**src/rtl/aes_axis_out_serializer.sv**
```systemverilog
// AES result-block to AXI-Stream serializer.
// Accepted 128-bit blocks are queued in a small circular FIFO. A shifter stage
// takes one block at a time and emits it as four 32-bit words, most significant
// word first. tlast marks the final word of a block flagged with in_last.
module aes_axis_out_serializer #(
  parameter int C_M_AXIS_TDATA_WIDTH = 32,
  parameter int FIFO_DEPTH           = 4
) (
  input  logic                                m00_axis_aclk,
  input  logic                                m00_axis_aresetn,
  input  logic [127:0]                        in_blk,
  input  logic                                in_last,
  input  logic                                in_valid,
  output logic                                in_ready,
  output logic                                m00_axis_tvalid,
  input  logic                                m00_axis_tready,
  output logic [C_M_AXIS_TDATA_WIDTH-1:0]     m00_axis_tdata,
  output logic [(C_M_AXIS_TDATA_WIDTH/8)-1:0] m00_axis_tstrb,
  output logic                                m00_axis_tlast,
  output logic [$clog2(FIFO_DEPTH):0]         fifo_count
);

  localparam int AW     = $clog2(FIFO_DEPTH);
  localparam int STRB_W = C_M_AXIS_TDATA_WIDTH / 8;
  localparam logic [AW:0] DEPTH_C = (AW + 1)'(FIFO_DEPTH);

  typedef enum logic [0:0] {
    ST_IDLE = 1'b0,
    ST_SEND = 1'b1
  } state_e;

  // Select one 32-bit word of a block; index 0 is the most significant word.
  function automatic logic [31:0] word_sel(input logic [127:0] blk, input logic [1:0] idx);
    logic [31:0] w;
    case (idx)
      2'd0:    w = blk[127:96];
      2'd1:    w = blk[95:64];
      2'd2:    w = blk[63:32];
      2'd3:    w = blk[31:0];
      default: w = 32'h0000_0000;
    endcase
    return w;
  endfunction

  // FIFO storage: bit 128 carries the in_last flag alongside the block.
  logic [128:0]  mem_q [FIFO_DEPTH];
  logic [AW-1:0] wr_ptr_q, wr_ptr_d;
  logic [AW-1:0] rd_ptr_q, rd_ptr_d;
  logic [AW:0]   count_q, count_d;

  // Serializer state
  state_e        state_q;
  logic [1:0]    idx_q;
  logic [127:0]  blk_q;
  logic          last_q;
  logic          tvalid_q;
  logic [31:0]   tdata_q;
  logic          tlast_q;
  logic [STRB_W-1:0] tstrb_q;

  logic          push_s;
  logic          pop_s;
  logic          fifo_empty_s;
  logic          send_done_s;
  logic [128:0]  head_s;

  // in_ready depends on stored occupancy only, never on the downstream ready.
  assign in_ready   = (count_q < DEPTH_C);
  assign fifo_count = count_q;
  assign head_s     = mem_q[rd_ptr_q];

  assign m00_axis_tvalid = tvalid_q;
  assign m00_axis_tdata  = tdata_q;
  assign m00_axis_tlast  = tlast_q;
  assign m00_axis_tstrb  = tstrb_q;

  // Handshake decode: a pop happens when the shifter is free (idle) or is
  // finishing its last word, so consecutive blocks stream without a bubble.
  always_comb begin
    push_s       = in_valid && in_ready;
    fifo_empty_s = (count_q == {(AW + 1){1'b0}});
    send_done_s  = (state_q == ST_SEND) && tvalid_q && m00_axis_tready && (idx_q == 2'd3);
    if (!fifo_empty_s) begin
      pop_s = (state_q == ST_IDLE) || send_done_s;
    end else begin
      pop_s = 1'b0;
    end
  end

  // Next-state for FIFO pointers and occupancy; simultaneous push/pop keeps the count.
  always_comb begin
    wr_ptr_d = wr_ptr_q;
    rd_ptr_d = rd_ptr_q;
    count_d  = count_q;
    if (push_s) begin
      wr_ptr_d = wr_ptr_q + AW'(1);
    end else begin
      wr_ptr_d = wr_ptr_q;
    end
    if (pop_s) begin
      rd_ptr_d = rd_ptr_q + AW'(1);
    end else begin
      rd_ptr_d = rd_ptr_q;
    end
    case ({push_s, pop_s})
      2'b10:   count_d = count_q + (AW + 1)'(1);
      2'b01:   count_d = count_q - (AW + 1)'(1);
      default: count_d = count_q;
    endcase
  end

  // FIFO pointer and occupancy registers.
  always_ff @(posedge m00_axis_aclk or negedge m00_axis_aresetn) begin
    if (!m00_axis_aresetn) begin
      wr_ptr_q <= {AW{1'b0}};
      rd_ptr_q <= {AW{1'b0}};
      count_q  <= {(AW + 1){1'b0}};
    end else begin
      wr_ptr_q <= wr_ptr_d;
      rd_ptr_q <= rd_ptr_d;
      count_q  <= count_d;
    end
  end

  // FIFO storage write; cleared on reset so no stale block can ever surface.
  always_ff @(posedge m00_axis_aclk or negedge m00_axis_aresetn) begin
    if (!m00_axis_aresetn) begin
      for (int i = 0; i < FIFO_DEPTH; i++) begin
        mem_q[i] <= 129'd0;
      end
    end else if (push_s) begin
      mem_q[wr_ptr_q] <= {in_last, in_blk};
    end
  end

  // Serializer FSM with registered stream outputs; outputs hold while stalled.
  always_ff @(posedge m00_axis_aclk or negedge m00_axis_aresetn) begin
    if (!m00_axis_aresetn) begin
      state_q  <= ST_IDLE;
      idx_q    <= 2'd0;
      blk_q    <= 128'd0;
      last_q   <= 1'b0;
      tvalid_q <= 1'b0;
      tdata_q  <= 32'h0000_0000;
      tlast_q  <= 1'b0;
      tstrb_q  <= {STRB_W{1'b0}};
    end else begin
      case (state_q)
        ST_IDLE: begin
          if (pop_s) begin
            state_q  <= ST_SEND;
            idx_q    <= 2'd0;
            blk_q    <= head_s[127:0];
            last_q   <= head_s[128];
            tvalid_q <= 1'b1;
            tdata_q  <= word_sel(head_s[127:0], 2'd0);
            tlast_q  <= 1'b0;
            tstrb_q  <= {STRB_W{1'b1}};
          end else begin
            state_q  <= ST_IDLE;
            tvalid_q <= 1'b0;
            tlast_q  <= 1'b0;
            tstrb_q  <= {STRB_W{1'b0}};
          end
        end
        ST_SEND: begin
          if (tvalid_q && m00_axis_tready) begin
            if (idx_q == 2'd3) begin
              if (pop_s) begin
                // Back-to-back: next block's first word follows immediately.
                idx_q    <= 2'd0;
                blk_q    <= head_s[127:0];
                last_q   <= head_s[128];
                tvalid_q <= 1'b1;
                tdata_q  <= word_sel(head_s[127:0], 2'd0);
                tlast_q  <= 1'b0;
                tstrb_q  <= {STRB_W{1'b1}};
              end else begin
                state_q  <= ST_IDLE;
                idx_q    <= 2'd0;
                tvalid_q <= 1'b0;
                tdata_q  <= 32'h0000_0000;
                tlast_q  <= 1'b0;
                tstrb_q  <= {STRB_W{1'b0}};
              end
            end else begin
              idx_q   <= idx_q + 2'd1;
              tdata_q <= word_sel(blk_q, idx_q + 2'd1);
              tlast_q <= (idx_q == 2'd2) && last_q;
            end
          end else begin
            state_q <= ST_SEND;
          end
        end
        default: begin
          state_q  <= ST_IDLE;
          idx_q    <= 2'd0;
          tvalid_q <= 1'b0;
          tdata_q  <= 32'h0000_0000;
          tlast_q  <= 1'b0;
          tstrb_q  <= {STRB_W{1'b0}};
        end
      endcase
    end
  end

endmodule

```
**config.mk**
```make
export PLATFORM = asap7
export DESIGN_NAME = aes_axis_out_serializer
export DESIGN_NICKNAME = d
export VERILOG_FILES = /design/src/rtl/aes_axis_out_serializer.sv
export SDC_FILE = /design/constraint.sdc
export NUM_CORES = 1
export LEC_CHECK = 0
export BUFFER_PORTS_ARGS = -buffer_cell BUFx4_ASAP7_75t_R
export CORE_MARGIN = 1.5
export CORE_UTILIZATION = 50
export CORNER = BC
export DETAILED_ROUTE_END_ITERATION = 8
export GPL_TIMING_DRIVEN = 0
export PLACE_DENSITY = 0.69
export SETUP_SLACK_MARGIN = 40.0
export SLEW_MARGIN = 20
export SYNTH_ARGS = -nofsm -noshare
export SYNTH_HDL_FRONTEND = slang
export SYNTH_SLANG_ARGS = --single-unit
```
**constraint.sdc**
```tcl
# times in ps, capacitances in fF
create_clock -name m00_axis_aclk -period 370 [get_ports m00_axis_aclk]
set_clock_uncertainty 20 [all_clocks]
set_input_delay 74 -clock m00_axis_aclk [delete_from_list [all_inputs] [get_ports m00_axis_aclk]]
set_output_delay 74 -clock m00_axis_aclk [all_outputs]
set_load 2 [all_outputs]
```
==> results of run 1 <==
## logic make-up after synthesis
group                  after synthesis
XOR/XNOR                             6
flip-flops                         657
other                                1
AND/OR/NAND/NOR                    962
AO/OA/AOI/OAI                     1044
buffers and inverters              521
## routing by layer
layer / routed length [µm] / GRT usage / vias to the layer above
M1: - / - / 11900
M6: 123 / 0.0110 / 2
M3: 5870 / 0.249 / 2465
M5: 269 / 0.0188 / 36
M2: 4260 / 0.301 / 19100
M4: 1490 / 0.0318 / 219
M7: 0 / 0 / -
## where the power goes
| part | switching, W | total, W | internal (W) |
|---|---|---|---|
| clock network | 0.000974 | 0.00213 | 0.00116 |
| logic | 0.000163 | 0.000246 | 0.0000827 |
| registers | 0 | 0.00216 | 0.00216 |
| total | 0.00114 | 0.00454 | 0.00340 |
## sequential cells by signal (all words and copies together), names as in the netlist, 2 cells and up
signal / cells
mem_q: 516
m00_axis_tdata: 32
fifo_count: 3
blk_q: 96
wr_ptr_q: 2
idx_q: 2
rd_ptr_q: 2
## worst max path at each step
| stage | startpoint | end | slack (ps) | cells past startpoint |
|---|---|---|---|---|
| 2_1_floorplan | in_valid | mem_q[366] | 158 | 5 |
| 3_3_place_gp | m00_axis_aresetn | mem_q[213] | -238 | 1 |
| 3_5_place_dp | m00_axis_aresetn | mem_q[5] | 80 | 5 |
| 4_1_cts | fifo_count[2] | fifo_count[2] | 88 | 3 |
| 5_1_grt | m00_axis_aresetn | mem_q[342] | 45 | 8 |
| 6_report | m00_axis_aresetn | mem_q[342] | 32 | 8 |
## critical path: cells and delay by family
family	cells	cell delay (ps)
buffers and inverters	8	166
## per-stage QoR
| step | std cells | area, µm² | total power, W | hold WS [ps] | util |
|---|---|---|---|---|---|
| 6_report | 4511 | 556 | 0.00454 | 8.22 | 0.594 |
| 5_1_grt | 4511 | 556 | 0.00463 | 4.98 | 0.594 |
| 4_1_cts | 4505 | 554 | 0.00453 | 0.139 | 0.592 |
| 3_5_place_dp | 4310 | 528 | 0.00242 | 19.8 | 0.565 |
| 3_3_place_gp | 4304 | 526 | 0.00249 | 19.6 | 0.562 |
| 2_1_floorplan | 3847 | 500 | 0.00227 | 17.2 | - |
## what timing repair did
action | in CTS | in global routing
endpoints found under the hold margin | 505 | 3
resized for setup | 0 | 0
hold buffers | 129 | 2
setup buffers | 0 | 0
## synth_stat cells, drive strengths merged, types with 6 or more instances
library cell | number | share of area
OR3 | 67 | 0.012
OR2 | 65 | 0.012
NOR2 | 519 | 0.096
INV | 270 | 0.025
AO221 | 32 | 0.0099
OA21 | 101 | 0.022
AND2 | 70 | 0.013
AND3 | 36 | 0.0067
BUF | 251 | 0.046
AOI21 | 33 | 0.0082
AO21 | 617 | 0.11
DFFASRHQN | 657 | 0.53
OA211 | 226 | 0.056
OAI21 | 33 | 0.0082
NAND2 | 200 | 0.037
XNOR2 | 6 | 0.0021
## layout make-up
| type | count | area, µm² | area share |
|---|---|---|---|
| Clock buffer | 57 | 15.1 | 0.0271 |
| Buffer | 251 | 21.7 | 0.0390 |
| Inverter | 270 | 11.9 | 0.0213 |
| Clock inverter | 9 | 1.14 | 0.00205 |
| Multi-Input combinational cell | 2012 | 189 | 0.340 |
| Tie cell | 657 | 28.7 | 0.0517 |
| Timing Repair Buffer | 315 | 31.2 | 0.0562 |
| Sequential cell | 657 | 249 | 0.448 |
| Tap cell | 283 | 8.25 | 0.0149 |
==> results_dict.tcl, run 1 <==
set metrics [dict create \
    ant_nets 0 \
    crit_chain "BUFx2, BUFx2, BUFx12, BUFx24, BUFx24, BUFx16f, BUFx16f, BUFx24" \
    die-height_um 33.7 \
    cts_max_path_buffers 3 \
    yosysWarnings 1 \
    crit_top_cell "BUFx24" \
    final-hold-violation-count 0 \
    cap_violations 0 \
    synth_cell_type_count 29 \
    synth-seq-cells 657 \
    slowest_stage "BUFx24" \
    power.leakage_nw 337 \
    ys.flop_type "DFFASRHQNx1" \
    cts_tree "built" \
    setup_tns_ps 0 \
    min_path_type "in -> reg" \
    cts.sinks 657 \
    drt_iter0_drc 1092 \
    layout_common_cells "657 x DFFASRHQNx1, 657 x TIEHIx1, 617 x AO21x1" \
    synth-adder-area-share 0 \
    reg2reg_depth 6 \
    r2r_slack_ps 104 \
    grt_setup_unrepaired "false" \
    syn_inst 3191 \
    dp_hpwl_mm 8.63 \
    cts_root_buf "BUFx8" \
    synthArstFlopShare 1.00 \
    min_to "mem_q[133]" \
    synthSimpleGateAreaFrac 0.179 \
    finalNetCount 4334 \
    clk_pin_slew_worst_paths_ps 21 \
    die_area_um2 1140 \
    r2r_end "blk_q[74]" \
    fillers 5108 \
    gp_congestion 0.633 \
    grt_use_total 0.124 \
    hp-start "in_blk[4]" \
    core.rowCount 113 \
    synth_comb_area_leader "compound AO/OA/AOI/OAI gates" \
    grt_pass1_vias 29500 \
    violations "slew limit" \
    min_period_over_period 0.913 \
    fp.dieW_um 33.7 \
    core_area_um2 936 \
    cp-end-kind "async pin" \
    grt_pass1_wl_mm 17.7 \
    status "finished, violations left" \
    vdd_drop_max_uv 6320 \
    numCtsBuffers 37 \
    setup_viol 0 \
    holdPathStages 3 \
    initial_core_util 0.504 \
    crit_required_ps 446 \
    tightest_slew_ps 362 \
    syn_to_final_growth_pct 17.9 \
    vias_per_cell 7.48 \
    syn_area_um2 471 \
    drc 0 \
    min_period_ps 338 \
    synth_compound_area_frac 0.219 \
    fmax_ghz 2.96 \
    relSlewSlack -0.130 \
    slew_viol_final 60 \
    cp-start-kind "input pin" \
    gr-total-overflow 0 \
    cpPeakStageDelay_ps 42 \
    ys_seq_area_frac 0.528 \
    crit_path_max_fanout 125 \
    synth_area_per_cell_um2 0.148 \
    finalWorstSetupSlack_ps 32.0 \
    rr_startpoint "rd_ptr_q[1]" \
    grt_max_degree 126 \
    drive_above_1_share 0.261 \
    htree_num_levels 2 \
    synth-xor-area-share 0.00207 \
    post_drt_wl_per_cell_um 2.66 \
    arrival_ps 414 \
    worstSetupPathType "in -> async" \
    wirelength_mm 12.0 \
    num_io_pins 175 \
    antenna_cells 0 \
    vias 33700 \
    clk_latency_ps 77 \
    dp_slack_ps 79.6 \
    port_buffers 174 \
    drt_pass1_iterations 4 \
    cellPowerDensity_nw_per_um2 8160 \
]
Power figures use the tool's default switching activity.
==> run 2: changes to the inputs <==
PLACE_DENSITY = 0.71   (was 0.69)
==> run 2 against run 1 <==
  * The flow now finishes without violations
  * Cell count fell by 0.27%
  * Die area unchanged
  * Non-clock buffer count down 9
  * Critical endpoint is now mem_q[84]
==> results_dict.tcl, run 2 (same netlist as run 1, synthesis figures left out) <==
set metrics [dict create \
    min_path_type "in -> reg" \
    top_register "mem_q" \
    worstPathBufferInverterCount 5 \
    placedCellCount 4310 \
    cellPowerDensity_nw_per_um2 8000 \
    crit_required_ps 443 \
    fp.dieW_um 33.7 \
    post_drt_wl_per_cell_um 2.65 \
    die_area_um2 1140 \
    cts.sinks 657 \
    arrival_ps 416 \
    grt_pass1_wl_mm 17.5 \
    grt_max_degree 127 \
    core.rowCount 113 \
    finalNetCount 4324 \
    wl_m3_mm 5.79 \
    status "finished clean" \
    gp_congestion 0.640 \
    setup_tns_ps 0 \
    cp_top_family "buffers and inverters" \
    cts_max_path_buffers 3 \
    fillers 5045 \
    cp-end-kind "async pin" \
    vias_per_cell 7.45 \
    min_period_over_period 0.929 \
    drt_pass1_iterations 5 \
    vias 33500 \
    fmax_ghz 2.91 \
    power.leakage_nw 335 \
    crit_path_max_fanout 115 \
    clk_latency_ps 74 \
    cap_violations 0 \
    initial_core_util 0.504 \
    setup_viol 0 \
    cp-start-kind "input pin" \
    grt_setup_unrepaired "false" \
    vdd_drop_max_uv 5320 \
    core_area_um2 936 \
    post_cts_resized 0 \
    drt_iter0_drc 790 \
    worstSetupPathType "in -> async" \
    drc 0 \
    htree_num_levels 2 \
    antenna_cells 0 \
    wl_m4_mm 1.69 \
    min_period_ps 344 \
    syn_to_final_growth_pct 17.4 \
    slowest_stage "BUFx24" \
    wirelength_mm 11.9 \
    drive_above_1_share 0.259 \
    ant_nets 0 \
    grt_pass1_vias 29300 \
    final-hold-violation-count 0 \
    layout_common_cells "657 x DFFASRHQNx1, 657 x TIEHIx1, 617 x AO21x1" \
    cts_tree "built" \
    slew_viol_final 0 \
    wl_m2_mm 4.12 \
    grt_use_total 0.122 \
    r2r_slack_ps 99 \
    final_cells 4499 \
    cpPeakStageDelay_ps 45 \
    clk_pin_slew_worst_paths_ps 16 \
    port_buffers 174 \
    dp_hpwl_mm 8.56 \
    die-height_um 33.7 \
    gr-total-overflow 0 \
    relSlewSlack 0.0562 \
    largest_reg_flops 516 \
    tightest_slew_ps 302 \
    numCtsBuffers 36 \
    num_io_pins 175 \
    cts_root_buf "BUFx8" \
    crit_chain "BUFx12, BUFx24, BUFx24, BUFx16f, BUFx16f" \
]
run 2: cell count changes in the layout (fill, tap and decap cells not counted), sizes merged:
cell / before / now
BUF: 623 / 612
INV: 278 / 276
CKINVDC: 1 / 2
run 2: worst paths after layout:
kind,cells past startpoint,startpoint,to
max in group m00_axis_aclk,3,m00_axis_tstrb[2],m00_axis_tstrb[1]
setup / recovery,5,m00_axis_aresetn,mem_q[84]
hold reg to reg,1,blk_q[73],blk_q[73]
hold / removal,2,in_blk[1],mem_q[388]
min in group asynchronous,2,m00_axis_aresetn,mem_q[176]
setup reg to reg,6,rd_ptr_q[1],blk_q[87]
run 2: metrics by stage:
stage	hold WS (ps)	worst slack (ps)	area, µm²	util	power (W)
finish	2.91	26.4	553	0.591	0.00443
global route	0.397	47.8	553	0.591	0.00452
CTS	0.00969	88.0	553	0.591	0.00442
detailed placement	19.8	83.6	529	0.565	0.00242
global placement	19.8	-233	526	0.562	0.00249
floorplan	17.2	158	500	-	0.00227
run 2: per-layer routing:
metal / part of all wire / global-route usage / vias up
M7: 0 / 0 / -
M6: 0.0024 / 0.00145 / 0
M5: 0.023 / 0.0183 / 20
M4: 0.14 / 0.0402 / 240
M3: 0.49 / 0.247 / 2498
M2: 0.35 / 0.295 / 18900
M1: - / - / 11900
run 2: final cells by class:
type / count / area (µm²) / share of cell area
repair buffers: 306 / 30.0 / 0.0541
inverters: 270 / 11.9 / 0.0214
tie cells: 657 / 28.7 / 0.0519
clock inverters: 8 / 1.20 / 0.00216
well taps: 283 / 8.25 / 0.0149
clock buffers: 55 / 14.0 / 0.0253
flip-flops and latches: 657 / 249 / 0.450
multi-input cells: 2012 / 189 / 0.341
plain buffers: 251 / 21.7 / 0.0391
run 2: repair_timing:
action                    in CTS  in global routing
setup buffers                  0                  0
hold buffers                 123                  1
hold endpoints to repair     470                  1
run 2: where the power goes:
| group | switching (W) | internal, W |
|---|---|---|
| registers | 0 | 0.00216 |
| clock network | 0.000955 | 0.00107 |
| logic | 0.000162 | 0.0000792 |
| total | 0.00112 | 0.00331 |
==> run 3: changes to the inputs <==
CORE_ASPECT_RATIO = 1.75   (was unset)
clock period = 390 ps   (was 370 ps; I/O delays follow)
==> run 3 against run 2 <==
  * Via count is 0.21% lower
  * Worst setup slack better by 77 ps
  * Sequential power is 6% lower
  * Count of clock-buffer cells in the layout is 13 lower
  * Core utilization is 0.49 points higher
  * Largest cell class unchanged
  * Global-route usage is 0.46 points higher
  * Total power is 8.3% lower
  * Cell count is 1.3% higher
  * Non-clock buffer count is 51 higher
==> results_dict.tcl, run 3 (same netlist as run 1, synthesis figures left out) <==
set metrics [dict create \
    gp_congestion 0.605 \
    rr_startpoint "rd_ptr_q[1]" \
    largest_reg_flops 516 \
    cellPowerDensity_nw_per_um2 7310 \
    grt_pass1_wl_mm 17.9 \
    vdd_drop_max_uv 4050 \
    seq_power_share 0.503 \
    power_frac_comb 0.059 \
    antenna_cells 0 \
    port_buffers 174 \
    worstSetupStartpoint "m00_axis_tstrb[2]" \
    arrival_ps 188 \
    wirelength_mm 12.3 \
    worstSetupPathType "reg -> out" \
    die-height_um 43.6 \
    final_util 0.596 \
    crit_required_ps 292 \
    cts_root_buf "BUFx8" \
    clkPwrFrac 0.438 \
    htree_num_levels 1 \
    cts_max_path_buffers 3 \
    final-hold-violation-count 0 \
    slowest_stage "DFFASRHQNx1" \
    fp.dieW_um 26.2 \
    reg2reg_depth 6 \
    drc 0 \
    min_path_type "in -> reg" \
    internal-power_w 0.00301 \
    grt_use_total 0.127 \
    core.rowCount 149 \
    die_area_um2 1140 \
    grt_max_degree 135 \
    cap_violations 0 \
    crit_path_end "m00_axis_tstrb[1]" \
    clk_latency_ps 81 \
    placed_cell_area_um2 529 \
    drive_above_1_share 0.267 \
    cts_tree "built" \
    setup_viol 0 \
    drt_iter0_drc 855 \
    min_period_over_period 0.734 \
    dp_hpwl_mm 9.02 \
    layout_common_cells "657 x DFFASRHQNx1, 657 x TIEHIx1, 617 x AO21x1" \
    syn_to_final_growth_pct 17.9 \
    finalNetCount 4369 \
    cp-end-kind "primary output" \
    crit_path_max_fanout 9 \
    vias 33500 \
    post_cts_resized 0 \
    top_register "mem_q" \
    swShare 0.258 \
    design_area_um2 556 \
    vias_per_cell 7.34 \
    cp-start-kind "flop" \
    power_w 0.00406 \
    tightest_slew_ps 268 \
    power.leakage_nw 335 \
    core_area_um2 932 \
    gr-total-overflow 0 \
    r2r_end "blk_q[74]" \
    ant_nets 0 \
    min_period_ps 286 \
    fmax_ghz 3.49 \
    num_io_pins 175 \
    numCtsBuffers 30 \
    r2r_slack_ps 121 \
    p_sw_w 0.00105 \
    cts.sinks 657 \
    finalWorstSetupSlack_ps 104 \
    setup_tns_ps 0 \
    post_drt_wl_per_cell_um 2.69 \
    grt_pass1_vias 30000 \
    clk_pin_slew_worst_paths_ps 18 \
    post_cts.repair.setup_buffers 0 \
    slew_viol_final 0 \
    status "finished clean" \
    crit_chain "INVx2, BUFx2, BUFx4" \
    cpPeakStageDelay_ps 51 \
    initial_core_util 0.506 \
    dp_slack_ps 122 \
    relSlewSlack 0.164 \
    grt_setup_unrepaired "false" \
    drt_pass1_iterations 4 \
]
-- run 3: changes by cell type in the layout (fill, tap and decap cells not counted), sizes merged --
cell,previous run,this run
INV,276,281
BUF,612,650
-- run 3: worst min path at each step --
| stage | startpoint | endpoint | slack (ps) | cells after the start |
|---|---|---|---|---|
| floorplan | last_q | last_q | 17 | 1 |
| global placement | blk_q[65] | blk_q[65] | 20 | 1 |
| detailed placement | blk_q[66] | blk_q[66] | 20 | 1 |
| CTS | in_blk[124] | mem_q[382] | 0.07 | 3 |
| global route | in_blk[19] | mem_q[406] | 0.9 | 3 |
| finish | in_blk[19] | mem_q[406] | 5 | 3 |
-- run 3: worst max-delay path: cells and delay by family, from the launching register on --
kind,cells,cell delay (ps)
buffers and inverters,3,57
flip-flops,1,51
-- run 3: repair_timing --
action	in CTS	in global routing
endpoints found under the hold margin	600	0
setup endpoints to repair	0	0
hold buffers	175	0
-- run 3: metal layers --
metal  global-route usage  routed length (µm)  vias up
M2                  0.277                3870    19100
M4                 0.0171                1260      175
M6                      0                   0        0
M1                      -                   -    12000
M7                      0                   0        -
M5                 0.0208                 281        0
M3                  0.297                6860     2237
-- run 3: power groups by stage --
stage	clock network (W)	registers, W	logic (W)
after floorplan	0	0.00210	0.0000585
after global placement	0	0.00217	0.000182
after detailed placement	0	0.00210	0.000192
after CTS	0.00179	0.00204	0.000232
after global routing	0.00185	0.00204	0.000254
final	0.00178	0.00204	0.000240
-- run 3: metrics by stage --
stage	instances	hold WS [ps]
finish	4557	4.99
global route	4557	0.945
CTS	4554	0.0739
detailed placement	4324	19.9
global placement	4319	19.5
floorplan	3847	17.2
-- run 3: cell type report --
type / count / area (µm²)
Clock inverter: 13 / 1.60
Clock buffer: 42 / 11.8
Multi-Input combinational cell: 2012 / 189
Tap cell: 298 / 8.69
Timing Repair Buffer: 357 / 33.6
Sequential cell: 657 / 249
Buffer: 251 / 21.7
Inverter: 270 / 11.9
Fill cell: 5080 / 376
Tie cell: 657 / 28.7
